## src/rtl/status_cond_unit_if.sv

```systemverilog
// Status/condition bundle between the pipeline and status_cond_unit.
// master: pipeline side driving EXE/ID info; slave: the status/condition unit.
interface status_cond_unit_if;
   logic [3:0] statusBits;
   logic       sUpdate;
   logic       freeze;
   logic       saveReq;
   logic       restoreReq;
   logic [3:0] condCode;
   logic       condValid;
   logic       condPass;
   logic       condUndef;
   logic       flagStall;
   logic [3:0] statusReg;
   logic       carryIn;
   logic [3:0] shadowReg;

   modport master (
      output statusBits, sUpdate, freeze, saveReq, restoreReq, condCode, condValid,
      input  condPass, condUndef, flagStall, statusReg, carryIn, shadowReg
   );

   modport slave (
      input  statusBits, sUpdate, freeze, saveReq, restoreReq, condCode, condValid,
      output condPass, condUndef, flagStall, statusReg, carryIn, shadowReg
   );
endinterface

```

## src/rtl/status_cond_unit.sv

```systemverilog
// NZCV status register with shadow copy, ARM condition decode and EXE->ID flag hazard handling.
// Macro STATUS_COND_FWD_EN: forward pending flags to the decode instead of stalling.
module status_cond_unit (
   input logic               clk,
   input logic               rst,
   status_cond_unit_if.slave bus
);
   logic [3:0]  status_reg;
   logic [3:0]  shadow_reg;
   logic [3:0]  pend_nzcv;
   logic [3:0]  eval_flags;
   logic [15:0] cond_vec;

   // Flags are packed {N,Z,V,C}; code 1111 (NV) never passes.
   function automatic logic cond_eval(input logic [3:0] code, input logic [3:0] f);
      logic n, z, v, c;
      n = f[3];
      z = f[2];
      v = f[1];
      c = f[0];
      case (code)
         4'h0:    cond_eval = z;
         4'h1:    cond_eval = !z;
         4'h2:    cond_eval = c;
         4'h3:    cond_eval = !c;
         4'h4:    cond_eval = n;
         4'h5:    cond_eval = !n;
         4'h6:    cond_eval = v;
         4'h7:    cond_eval = !v;
         4'h8:    cond_eval = c & !z;
         4'h9:    cond_eval = !c | z;
         4'hA:    cond_eval = (n == v);
         4'hB:    cond_eval = (n != v);
         4'hC:    cond_eval = !z & (n == v);
         4'hD:    cond_eval = z | (n != v);
         4'hE:    cond_eval = 1'b1;
         default: cond_eval = 1'b0;
      endcase
   endfunction

   // Restore outranks a fresh ALU update.
   assign pend_nzcv = bus.restoreReq ? shadow_reg :
                      (bus.sUpdate ? bus.statusBits : status_reg);

   always_ff @(posedge clk) begin
      if (rst) begin
         status_reg <= 4'b0000;
         shadow_reg <= 4'b0000;
      end else if (!bus.freeze) begin
         status_reg <= pend_nzcv;
         if (bus.saveReq) begin
            shadow_reg <= status_reg;
         end
      end
   end

`ifdef STATUS_COND_FWD_EN
   assign eval_flags    = pend_nzcv;
   assign bus.flagStall = 1'b0;
`else
   logic flag_dep;
   logic hazard;

   assign eval_flags    = status_reg;
   assign flag_dep      = (bus.condCode[3:1] != 3'b111);
   // Independent of freeze: a frozen EXE still has its flags outstanding.
   assign hazard        = bus.condValid & flag_dep & (bus.sUpdate | bus.restoreReq);
   assign bus.flagStall = hazard;
`endif

   generate
      for (genvar gi = 0; gi < 16; gi++) begin : g_cond
         assign cond_vec[gi] = cond_eval(4'(gi), eval_flags);
      end
   endgenerate

   assign bus.condPass  = bus.condValid & cond_vec[bus.condCode];
   assign bus.condUndef = bus.condValid & (bus.condCode == 4'b1111);
   assign bus.statusReg = status_reg;
   assign bus.carryIn   = status_reg[0];
   assign bus.shadowReg = shadow_reg;
endmodule
```

## src/flat_wrapper.sv

```systemverilog
// flat-port wrapper written by rule: the top's interface ports become plain ports
module status_cond_unit_flat 
  (clk, rst, bus_statusBits, bus_sUpdate, bus_freeze, bus_saveReq, bus_restoreReq, bus_condCode, bus_condValid, bus_condPass, bus_condUndef, bus_flagStall, bus_statusReg, bus_carryIn, bus_shadowReg);
  status_cond_unit_if bus_i ();
  input logic clk;
  input logic rst;
  input wire logic [$bits(bus_i.statusBits)-1:0] bus_statusBits;
  input wire logic [$bits(bus_i.sUpdate)-1:0] bus_sUpdate;
  input wire logic [$bits(bus_i.freeze)-1:0] bus_freeze;
  input wire logic [$bits(bus_i.saveReq)-1:0] bus_saveReq;
  input wire logic [$bits(bus_i.restoreReq)-1:0] bus_restoreReq;
  input wire logic [$bits(bus_i.condCode)-1:0] bus_condCode;
  input wire logic [$bits(bus_i.condValid)-1:0] bus_condValid;
  output wire logic [$bits(bus_i.condPass)-1:0] bus_condPass;
  output wire logic [$bits(bus_i.condUndef)-1:0] bus_condUndef;
  output wire logic [$bits(bus_i.flagStall)-1:0] bus_flagStall;
  output wire logic [$bits(bus_i.statusReg)-1:0] bus_statusReg;
  output wire logic [$bits(bus_i.carryIn)-1:0] bus_carryIn;
  output wire logic [$bits(bus_i.shadowReg)-1:0] bus_shadowReg;
  assign bus_i.statusBits = bus_statusBits;
  assign bus_i.sUpdate = bus_sUpdate;
  assign bus_i.freeze = bus_freeze;
  assign bus_i.saveReq = bus_saveReq;
  assign bus_i.restoreReq = bus_restoreReq;
  assign bus_i.condCode = bus_condCode;
  assign bus_i.condValid = bus_condValid;
  assign bus_condPass = bus_i.condPass;
  assign bus_condUndef = bus_i.condUndef;
  assign bus_flagStall = bus_i.flagStall;
  assign bus_statusReg = bus_i.statusReg;
  assign bus_carryIn = bus_i.carryIn;
  assign bus_shadowReg = bus_i.shadowReg;
  status_cond_unit u_core (.clk(clk), .rst(rst), .bus(bus_i));
endmodule
```

## config.mk

```make
export PLATFORM = asap7
export DESIGN_NAME = status_cond_unit_flat
export DESIGN_NICKNAME = d
export VERILOG_FILES = /design/src/rtl/status_cond_unit_if.sv /design/src/rtl/status_cond_unit.sv /design/src/flat_wrapper.sv
export SDC_FILE = /design/constraint.sdc
export NUM_CORES = 1
export LEC_CHECK = 0
export BUFFER_PORTS_ARGS = -buffer_cell BUFx4_ASAP7_75t_R
export CAP_MARGIN = 20
export CORE_ASPECT_RATIO = 1.2
export CORE_UTILIZATION = 35
export CORNER = TC
export DETAILED_ROUTE_END_ITERATION = 10
export PLACE_DENSITY = 0.72
export SYNTH_ARGS = -nofsm -noshare
export SYNTH_HDL_FRONTEND = slang
export SYNTH_SLANG_ARGS = --single-unit
```

## constraint.sdc

```tcl
# times in ps, capacitances in fF
create_clock -name clk -period 470 [get_ports clk]
set_clock_uncertainty 15 [all_clocks]
set_input_delay 23.5 -clock clk [delete_from_list [all_inputs] [get_ports clk]]
set_output_delay 23.5 -clock clk [all_outputs]
set_load 2 [all_outputs]
```

### Yosys cells after proc, flatten, opt, wreduce, memory -nomap -nowiden

Index checks and enable logic that the tools add are counted.

* output and inout port bits: 12
* input bits: 15
* word-level logic and storage cells: 28
* register bits after elaboration: 8

* $lt $le $gt $ge: 1
* reductions and logical operators: 7
* mux-type cells: 4
* bitwise operators: 10
* equality and inequality tests: 4

Operators by type and width (number)
* 4-bit two-way mux: 2
* 1-bit AND: 6
* 4-bit by 5-bit less-than comparator with 1-bit output, second input constant: 1
* 1-bit binary-select mux with 4-bit select: 1
* 4-bit equality test, second input constant: 1
* 1-bit logical NOT: 4
* 2-bit AND reduction: 2
* 3-bit inequality test, second input constant: 1
* 1-bit OR: 3
* 2-bit nonzero test: 1
* 1-bit equality test: 1
* 1-bit two-way mux: 1
* 1-bit inequality test: 1
* 1-bit inverter: 1

### Longest topological paths before layout

Gate-level depths: netlist of the first run.

* depth in word-level cells: 5
* depth in mapped cells: 6

### Least setup slack after synthesis of the first run

OpenSTA, ideal clock, no wires.

* kind: reg2out
* start point: register u_core.status_reg[2], in the netlist u_core.bus.statusReg[2]
* end point: output port bus_condPass
* slack: 252.5 ps
* buffers on the path: 0
* arrival: 179.0 ps
* stages on the path, launching flop included: 6
* cells stage by stage: DFFHQNx1 > INVx3 > OA211x2 > AOI21x1 > AND4x1 > AO21x2

* word-level cells in the longest chain between the ends: 5
* elaborated cells on any way between the ends: 8
* those cells by class: mux: 2; bitwise: 5; reduce/logical: 1

RTL lines
* start: declaration: RTL line status_cond_unit.sv:8 `logic [3:0] status_reg;`
* start signal: assignment: RTL line status_cond_unit.sv:50 `status_reg <= pend_nzcv;`
* 1-bit logical NOT: RTL line status_cond_unit.sv:23, status_cond_unit.sv:30, status_cond_unit.sv:34
* 1-bit AND, on equally long branches: RTL line status_cond_unit.sv:30, status_cond_unit.sv:34
* 1-bit binary-select mux with 4-bit select (*): RTL line status_cond_unit.sv:77 `assign bus.condPass = bus.condValid & cond_vec[bus.condCode];`
* 1-bit two-way mux (implied by the code) (*): RTL line status_cond_unit.sv:77
* 1-bit AND (*): RTL line status_cond_unit.sv:77
* end: declaration: RTL line flat_wrapper.sv:14 `output wire logic [$bits(bus_i.condPass)-1:0] bus_condPass;`

Every way passes the cells marked *; elsewhere a longest branch is shown, timed or not. The select of a mux whose other input is x is not followed.

### Final worst setup path of the first run

* start point: register u_core.status_reg[1], in the netlist u_core.bus.statusReg[1]
* end point: output port bus_condPass

* word-level cells in the longest chain between the ends: 5
* elaborated cells on any way between the ends: 8
* those cells by class: eq/ne: 2; mux: 2; bitwise: 3; reduce/logical: 1

RTL lines (RTL line)
* 1-bit equality test or 1-bit inequality test (tied branches)
* 1-bit AND or 1-bit OR (tied branches): status_cond_unit.sv:34, status_cond_unit.sv:35
* 1-bit binary-select mux with 4-bit select (*): status_cond_unit.sv:77
* 1-bit two-way mux (implied by the code) (*): status_cond_unit.sv:77
* 1-bit AND (*): status_cond_unit.sv:77

Marked as above.

==> out/metrics.cfg, run 1 <==
[drt]
post_drt_wl_per_cell_um = 1.29
firstDrtPassIters = 2
route.detailed.drc = 0
wl_um = 166
vias = 664
ant_nets = 0
drtIter0Drc = 7
viasPerCell = 5.15

[global_route]
grt_pass1_vias = 687
grt_pass1_wl_um = 279
grt_start_max_net_pins = 9
gr-usage-all-layers = 0.0489
gr-total-overflow = 0

[outcome]
outcome = finished clean

[floorplan]
ios = 27
dieArea_um2 = 44.8
fp.dieH_um = 7.14
rows = 18
initial_utilization = 0.376
core-area_um2 = 20.5
die_x_um = 6.28

[clock_network]
cts_tree = done
clockBufferDepth = 2
cts_max_level = 1
cts-root-buf = BUFx2
clock_latency_ps = 37
path_clk_slew_ps = 16
cts_buffers = 3
cts_sinks = 8

[placement]
place.detailed.hpwl_um = 143
place_area_um2 = 11.2
globalplace.congestion = 0.515
io_buffers = 26
place_inst = 125

[power_and_ir_drop]
p_leak_nw = 9.64
p_clk_frac = 0.235
p_int_mw = 0.0394
p_seq_frac = 0.421
power_density_nw_per_um2 = 4830
finalPower_mw = 0.0554
combPwrFrac = 0.344
switching_share = 0.289
ir_drop_mv = 1.38
p_switching_mw = 0.0160

[synth]
seq_area_frac_synth = 0.303
syn_inst = 65
syn_nets = 80
syn_area_um2 = 7.70
syn_area_per_cell_um2 = 0.118
ys_ff_latch = 8
yosysUniqueCellTypes = 19
ys_warn_count = 1

[min_path]
holdCritStartpoint = rst
hold_path.class = in2reg

[timing]
slew_headroom = 0.796
worst_pin_slew_ps = 65.3
setup-tns-final_ps = 0
period_needed_ps = 283
rsz0062_at_grt = false
finalCritPeriodShare = 0.603
finalHoldViolCount = 0
slew_violations = 0
finalSetupViolations = 0
fmax_mhz = 3530

[layout]
final_common_cell = BUFx4
drive_above_1_share = 0.505
final_util = 0.561
areaGrowthSynthToFinish_pct = 49.1
diodes = 0
fillerInstances = 118
finalInstanceArea_um2 = 11.5
instances_no_fill = 129
mostFrequentLayoutCells = BUFx4 (26), INVx1 (14), OA211x2 (11), NAND2x1 (8), DFFHQNx1 (8)
nets = 110

[critical_path]
crit_fanout = 4
cp-endpoint = bus_condPass
reg2reg_to = u_core.bus.shadowReg[2]
worstSetupPathType = reg2out
ff2ff_setup_slack_ps = 327
crit_family = flip-flops
crit_chain = XOR2x2, AO221x1, AND4x1, AO21x2, BUFx4
cp_num_cells = 5
slowest_delay_ps = 66
path_buf_inv = 1
slowest_stage = DFFHQNx1
crit_start = u_core.bus.statusReg[1]
critPathLaunchType = register
reg2reg_from = u_core.bus.shadowReg[2]
critPathCaptureType = primary output
r2r_cells = 3
required_ps = 432
arrival_ps = 245

[run]
cap_violations = 0

-- state kept, by name, indices dropped and copies added (netlist names) --
name	cells
u_core.bus.shadowReg	4
u_core.bus.statusReg	4
-- power groups by stage --
stage                     logic (mW)  registers, mW  clock network (mW)
after floorplan               0.0110         0.0238                   0
after global placement        0.0190         0.0239                   0
after detailed placement      0.0190         0.0239                   0
after CTS                     0.0193         0.0233              0.0134
after global routing          0.0199         0.0234              0.0146
final                         0.0191         0.0233              0.0130
-- cells by family after synthesis --
| group | after synthesis | synth area share |
|---|---|---|
| xor+xnor | 2 | 0.0417 |
| flops | 8 | 0.303 |
| buf+inv | 18 | 0.125 |
| compound gates | 24 | 0.381 |
| simple gates | 13 | 0.150 |
-- worst min-delay path by stage --
stage | end | slack, ps | cells past startpoint
after floorplan | u_core.bus.statusReg[0] | 4 | 1
after global placement | u_core.bus.statusReg[0] | 34 | 2
after detailed placement | u_core.bus.statusReg[2] | 33 | 2
after CTS | u_core.bus.statusReg[1] | 7 | 3
after global routing | u_core.bus.statusReg[1] | 6 | 3
final | u_core.bus.statusReg[1] | 7 | 3
-- per-stage QoR --
| stage | hold WS, ps | worst slack [ps] |
|---|---|---|
| 2_1_floorplan | 4.19 | 253 |
| 3_3_place_gp | 33.8 | 229 |
| 3_5_place_dp | 33.1 | 228 |
| 4_1_cts | 6.62 | 185 |
| 5_1_grt | 5.53 | 178 |
| 6_report | 6.95 | 187 |
-- timing repair --
action / CTS / global route
gates resized for setup: 0 / 0
endpoints found under the hold margin: 4 / 0
setup buffers: 0 / 0
hold buffers: 1 / 0
-- cell usage after synthesis --
cell type  count  share of area
INVx1         14          0.080
BUFx6f         1          0.019
BUFx2          1         0.0095
AOI21x1        1          0.015
OAI21x1        2          0.030
NAND2x1        8          0.091
AO221x1        1          0.019
NOR2x1         1          0.011
AND4x1         1          0.013
DFFHQNx1       8           0.30
INVx3          1         0.0095
XOR2x2         2          0.042
AO21x2         1          0.013
AO21x1         4          0.045
AND2x2         1          0.011
AOI211x1       4          0.091
AND3x1         2          0.023
OA211x2       11           0.17
INVx2          1         0.0076
-- cell type report --
class | count | area, µm² | share of cell area
clock buffers | 3 | 0.219 | 0.0191
well taps | 36 | 1.05 | 0.0915
repair buffers | 27 | 2.73 | 0.238
flip-flops and latches | 8 | 2.33 | 0.203
multi-input cells | 39 | 4.40 | 0.384
inverters | 16 | 0.744 | 0.0648
-- metal layers --
layer / share of wire / vias to the layer above / track usage / wire length [µm]
M7: 0 / - / 0 / 0
M6: 0 / 0 / 0 / 0
M5: 0.054 / 0 / 0.0288 / 9
M4: 0.13 / 11 / 0.0319 / 21
M3: 0.46 / 43 / 0.0970 / 77
M2: 0.34 / 332 / 0.0841 / 57
M1: - / 278 / - / -
-- tightest hold or removal path, delay by kind of cell --
family / cells / cell delay, ps
AOI/OAI and AO/OA: 1 / 10
buffers and inverters: 2 / 38
Note: power is estimated with default switching activity, not from simulation.
==> run 2: changes to the inputs <==
--- a/config.mk
+++ b/config.mk
@@ -5,13 +5,14 @@
 export SDC_FILE = /design/constraint.sdc
 export NUM_CORES = 1
 export LEC_CHECK = 0
+export ABC_AREA = 1
 export BUFFER_PORTS_ARGS = -buffer_cell BUFx4_ASAP7_75t_R
 export CAP_MARGIN = 20
 export CORE_ASPECT_RATIO = 1.2
 export CORE_UTILIZATION = 35
 export CORNER = TC
 export DETAILED_ROUTE_END_ITERATION = 10
-export PLACE_DENSITY = 0.72
+export PLACE_DENSITY = 0.71
 export SYNTH_ARGS = -nofsm -noshare
 export SYNTH_HDL_FRONTEND = slang
 export SYNTH_SLANG_ARGS = --single-unit
==> constraint.sdc (replaced) <==
# times in ps, capacitances in fF
create_clock -name clk -period 270 [get_ports clk]
set_clock_uncertainty 15 [all_clocks]
set_input_delay 13.5 -clock clk [delete_from_list [all_inputs] [get_ports clk]]
set_output_delay 13.5 -clock clk [all_outputs]
set_load 2 [all_outputs]
==> out/metrics.cfg, run 2 <==
[drt]
post_drt_wl_per_cell_um = 1.10  ; -14%
ant_nets = 0  ; unchanged
viasPerCell = 4.65  ; -9.7%
drtIter0Drc = 25  ; +18
wl_um = 153  ; -7.8%
vias = 646  ; -2.7%
firstDrtPassIters = 2  ; unchanged
route.detailed.drc = 0  ; unchanged

[layout]
finalInstanceArea_um2 = 12.1  ; +5.3%
nets = 118  ; +7.3%
drive_above_1_share = 0.515  ; +0.00948
areaGrowthSynthToFinish_pct = 48.6
mostFrequentLayoutCells = BUFx4 (26), NAND2x1 (17), INVx1 (12), OA211x2 (9), DFFHQNx1 (8)
fillerInstances = 121  ; +2.5%
final_common_cell = BUFx4
diodes = 0  ; unchanged

[clock_network]
post_cts_resized = 0  ; unchanged
cts_buffers = 3  ; unchanged
cts_tree = done
cts_max_level = 1  ; unchanged
clock_latency_ps = 37  ; about the same
path_clk_slew_ps = 16  ; about the same
clockBufferDepth = 2  ; unchanged
cts_sinks = 8  ; unchanged
cts-root-buf = BUFx2

[critical_path]
arrival_ps = 235  ; -9 ps
ff2ff_setup_slack_ps = 119  ; -209 ps
crit_fanout = 2  ; -2
r2r_cells = 3  ; unchanged
critPathCaptureType = primary output
required_ps = 242  ; -190 ps
worstSetupPathType = reg2out
reg2reg_to = u_core.bus.statusReg[1]
reg2reg_from = u_core.bus.shadowReg[1]
critPathLaunchType = register

[min_path]
holdCritStartpoint = bus_saveReq
hold_path.class = in2reg
hold_depth = 3  ; unchanged
holdPathEnd = u_core.bus.shadowReg[2]

[floorplan]
initial_utilization = 0.363  ; -0.0135
fp.dieH_um = 7.28  ; +2.0%
rows = 19  ; +1
ios = 27  ; unchanged
die_x_um = 6.40  ; +1.9%
dieArea_um2 = 46.6  ; +4.0%
core-area_um2 = 22.4  ; +9.6%

[synth]
syn_inst = 72  ; +11%
async_reset_ff_frac = 0  ; unchanged
yosysUniqueCellTypes = 16  ; -3
synthTopCellsByArea = DFFHQNx1 (29%), NAND2x1 (18%), OA211x2 (13%)
synth-compound-area-share = 0.278  ; -0.103
yosysTopAreaCellShare = 0.287  ; -0.0163
synth-xor-area-share = 0.0412  ; -0.000448
syn_area_um2 = 8.14  ; +5.7%
synthMostInstantiatedCell = NAND2x1
ys_top_cells_by_count = NAND2x1 (17), INVx1 (12), OA211x2 (9)
synth_fa_ha_area_frac = 0  ; unchanged
ys_ff_latch = 8  ; unchanged
syn_nets = 87  ; +8.8%
ys.flop_type = DFFHQNx1
ys_warn_count = 1  ; unchanged
synth_area_leader_cell = DFFHQNx1
synth_comb_area_leader = compound AO/OA/AOI/OAI gates
synth_simple_gate_area_frac = 0.272  ; +0.123
syn_area_per_cell_um2 = 0.113  ; -4.6%
seq_area_frac_synth = 0.287  ; -0.0163

[placement]
globalplace.congestion = 0.512  ; -0.49%
place_area_um2 = 11.6  ; +3.8%
io_buffers = 26  ; unchanged
place.detailed.hpwl_um = 130  ; -9.0%
post-place-ws_ps = 40.3  ; -187 ps

[outcome]
outcome = finished clean

[power_and_ir_drop]
p_leak_nw = 10.4  ; +8.3%
ir_drop_mv = 2.28  ; +65%
power_density_nw_per_um2 = 8410  ; +74%

[timing]
slew_violations = 0  ; unchanged
period_needed_ps = 264
worst_pin_slew_ps = 70.8  ; +5.45 ps
setup_slack_ps = 6.01  ; -181 ps
fmax_mhz = 3790
rsz0062_at_grt = false
finalSetupViolations = 0  ; unchanged
finalHoldViolCount = 0  ; unchanged
setup-tns-final_ps = 0  ; unchanged
slew_headroom = 0.779  ; -0.0170
holdWs_ps = 24.6  ; +17.7 ps
finalCritPeriodShare = 0.978

[run]
cap_violations = 0  ; unchanged

[global_route]
gr-usage-all-layers = 0.0454  ; -0.00354
gr-total-overflow = 0  ; unchanged
grt_pass1_wl_um = 269  ; -3.6%
grt_pass1_vias = 725  ; +5.5%
grt_start_max_net_pins = 9  ; unchanged

[run 2: changes by cell type after synthesis, moves of 2 or more]
cell	previous run	this run
AO21x1	4	0
INVx2	1	3
AOI211x1	4	0
INVx1	14	12
NAND2x1	8	17
NOR2x1	1	3
XOR2x2	2	0
OA21x2	0	5
OA211x2	11	9
AOI21x1	1	4
[run 2: final cells by class]
class | count | area (µm²) | area share
Multi-Input combinational cell | 46 | 4.81 | 0.398
Timing Repair Buffer | 29 | 2.92 | 0.241
Sequential cell | 8 | 2.33 | 0.193
Tap cell | 38 | 1.11 | 0.0917
Inverter | 15 | 0.700 | 0.0579
Clock buffer | 3 | 0.219 | 0.0181
[run 2: logic make-up after synthesis]
group                  Yosys count
AND/OR/NAND/NOR                 24
buffers and inverters           18
AO/OA/AOI/OAI                   20
XOR/XNOR                         2
flip-flops                       8
[run 2: stage by stage]
step                      std cells   util  power [mW]
final                           139  0.539       0.102
after global placement          133  0.517      0.0778
after global routing            139  0.539       0.104
after CTS                       137  0.531       0.101
after floorplan                  72      -      0.0649
after detailed placement        133  0.517      0.0781
[run 2: how the worst max path moves through the flow]
stage	start	end	slack, ps	depth (start not counted)
after floorplan	u_core.bus.statusReg[1]	bus_condPass	69	6
after global placement	u_core.bus.statusReg[1]	bus_condPass	42	7
after detailed placement	u_core.bus.statusReg[3]	bus_condPass	40	7
after CTS	u_core.bus.statusReg[1]	bus_condPass	0.9	7
after global routing	u_core.bus.statusReg[3]	bus_condPass	0.3	7
final	u_core.bus.statusReg[3]	bus_condPass	6	7
[run 2: worst max-delay path: stages (launching register included)]
cell and delay [ps]:
DFFHQNx1 57, XNOR2x2 39, NOR2x1 13, NOR2x1 12, NOR2x1 18, AND2x4 22
NOR2x2 9, BUFx4 27
[run 2: layer usage]
metal	track usage	vias up	routed length, µm
M7	0	-	0
M6	0	0	0
M5	0.0314	0	10
M4	0.0242	11	17
M3	0.0843	33	67
M2	0.0855	316	58
M1	-	286	-
[run 2: repair_timing]
action,4_1_cts,5_1_grt
setup endpoints to repair,1,1
setup buffers,1,2
pin swaps,3,3
gates cloned,0,0
hold buffers,0,0
[run 2: report_power, final]
group	leakage, nW	internal (mW)	switching, mW	total [mW]
clock network	0.205	0.0114	0.0120	0.0234
logic	8.44	0.0211	0.0166	0.0378
registers	1.80	0.0383	0.00228	0.0405
total	10.4	0.0708	0.0309	0.102
==> run 3: changes to the inputs <==
==> constraint.sdc (replaced) <==
# times in ps, capacitances in fF
create_clock -name clk -period 270 [get_ports clk]
set_clock_uncertainty 15 [all_clocks]
set_input_delay 54 -clock clk [delete_from_list [all_inputs] [get_ports clk]]
set_output_delay 54 -clock clk [all_outputs]
set_load 2 [all_outputs]
==> out/metrics.cfg, run 3 (synthesized netlist as in run 2, its figures left out) <==
[outcome]
outcome = finished, violations left
violations = negative setup slack

[critical_path]
r2r_cells = 3  ; unchanged
crit_chain = XNOR2x2, NOR2x1, NOR2x1, NOR2x1, AND2x4, NOR2x2, BUFx6f
ff2ff_setup_slack_ps = 119  ; about the same
path_buf_inv = 1  ; unchanged
crit_family = simple AND/OR/NAND/NOR gates
critPathCaptureType = primary output
cp_num_cells = 7  ; unchanged
arrival_ps = 225  ; -10 ps
required_ps = 201  ; -40 ps
worstSetupPathType = reg2out
crit_fanout = 2  ; unchanged
critPathLaunchType = register
cp_common_cell = NOR2x1
slowest_delay_ps = 57  ; about the same
slowest_stage = DFFHQNx1

[timing]
finalHoldViolCount = 0  ; unchanged
rsz0062_at_grt = true
fmax_mhz = 3400  ; -10%
holdWs_ps = 65.8  ; +41.2 ps
slew_headroom = 0.778  ; -0.00107
setup_slack_ps = -24.4  ; -30.4 ps
period_needed_ps = 294  ; +30.4 ps
slew_violations = 0  ; unchanged
finalCritPeriodShare = 1.09  ; +0.112
worst_pin_slew_ps = 71.1  ; +0.343 ps
finalSetupViolations = 1  ; +1

[clock_network]
cts_max_level = 1  ; unchanged
clock_latency_ps = 37  ; about the same
cts_buffers = 3  ; unchanged
cts_tree = done
postCtsHoldBufs = 0  ; unchanged
cts_setup_buffers = 0  ; -1
cts_sinks = 8  ; unchanged
clockBufferDepth = 2  ; unchanged
cts-root-buf = BUFx2
path_clk_slew_ps = 15  ; about the same

[layout]
mostFrequentLayoutCells = BUFx4 (25), NAND2x1 (17), INVx1 (12), OA211x2 (9), DFFHQNx1 (8)
nets = 118  ; unchanged
fillerInstances = 148  ; +22%
multiInputGateArea_um2 = 4.81  ; unchanged
drive_above_1_share = 0.515  ; unchanged
register_area_um2 = 2.33  ; unchanged
areaGrowthSynthToFinish_pct = 49.1
diodes = 0  ; unchanged
final_common_cell = BUFx4

[global_route]
grt_pass1_wl_um = 263  ; -2.2%
gr-usage-all-layers = 0.0451  ; -0.000316
grt_start_max_net_pins = 9  ; unchanged
gr-total-overflow = 0  ; unchanged
grt_pass1_vias = 681  ; -6.1%

[floorplan]
initial_utilization = 0.363  ; unchanged
die_x_um = 6.40  ; unchanged
core-area_um2 = 22.4  ; unchanged
dieArea_um2 = 46.6  ; unchanged
ios = 27  ; unchanged
rows = 19  ; unchanged
fp.dieH_um = 7.28  ; unchanged

[drt]
viasPerCell = 4.76  ; +2.5%
route.detailed.drc = 0  ; unchanged
wl_um = 151  ; -1.3%
firstDrtPassIters = 1  ; -1
ant_nets = 0  ; unchanged
drtIter0Drc = 0  ; -100%
post_drt_wl_per_cell_um = 1.09  ; -1.3%
vias = 662  ; +2.5%

[run]
cap_violations = 0  ; unchanged

[min_path]
hold_path.class = in2reg
hold_depth = 3  ; unchanged

[power_and_ir_drop]
p_leak_nw = 10.5  ; +0.99%
ir_drop_mv = 2.63  ; +15%
finalPower_mw = 0.102  ; -0.15%
power_density_nw_per_um2 = 8370  ; -0.51%

[placement]
io_buffers = 26  ; unchanged
place.detailed.hpwl_um = 129  ; -0.23%
globalplace.congestion = 0.507  ; -0.98%

-- run 3: changes by cell type in the layout (fill, tap and decap cells not counted) --
| cell | before | now |
|---|---|---|
| BUFx4 | 26 | 25 |
| BUFx6f | 0 | 1 |
-- run 3: what timing repair did --
| item | CTS | global route |
|---|---|---|
| gates resized for setup | 2 | 0 |
| endpoints found under the setup margin | 1 | 1 |
| pin swaps | 3 | 1 |
-- run 3: metrics by stage --
stage                     cells  cell area, µm²  TNS [ps]  setup WS [ps]   util
after global routing        139            12.1     -33.8          -33.8  0.541
after floorplan              72            8.14         0           28.2      -
after global placement      136            11.9     -11.2          -11.2  0.529
final                       139            12.1     -24.4          -24.4  0.541
after CTS                   139            12.1     -27.4          -27.4  0.541
after detailed placement    136            11.9     -14.3          -14.3  0.529
-- run 3: worst register-to-register path, stage delays in order (launching register included) --
cell,delay [ps]
DFFHQNx1,60
OA21x2,30
NAND2x1,9
OA211x2,27
-- run 3: worst paths after layout --
kind	start	end
worst max-delay path	u_core.bus.statusReg[3]	bus_condPass
worst min-delay path	bus_saveReq	u_core.bus.shadowReg[2]
worst max register to register	u_core.bus.shadowReg[1]	u_core.bus.statusReg[1]
worst min register to register	u_core.bus.shadowReg[2]	u_core.bus.shadowReg[2]
-- run 3: report_power, final --
part | total (mW) | switching [mW] | internal (mW)
sequential | 0.0405 | 0.00225 | 0.0383
combinational | 0.0381 | 0.0166 | 0.0214
clock | 0.0229 | 0.0115 | 0.0114
-- run 3: metal layers --
metal,up-vias,routed length [µm],track usage,share of wire
M1,286,-,-,-
M2,322,57,0.0823,0.38
M3,39,66,0.0850,0.44
M4,15,16,0.0277,0.11
M5,0,10,0.0286,0.066
M6,0,0,0,0
M7,-,0,0,0
-- run 3: cell type report --
type	instances	share of cell area
clock buffers	3	0.0180
flip-flops and latches	8	0.192
multi-input cells	46	0.397
inverters	15	0.0577
well taps	38	0.0913
repair buffers	29	0.244
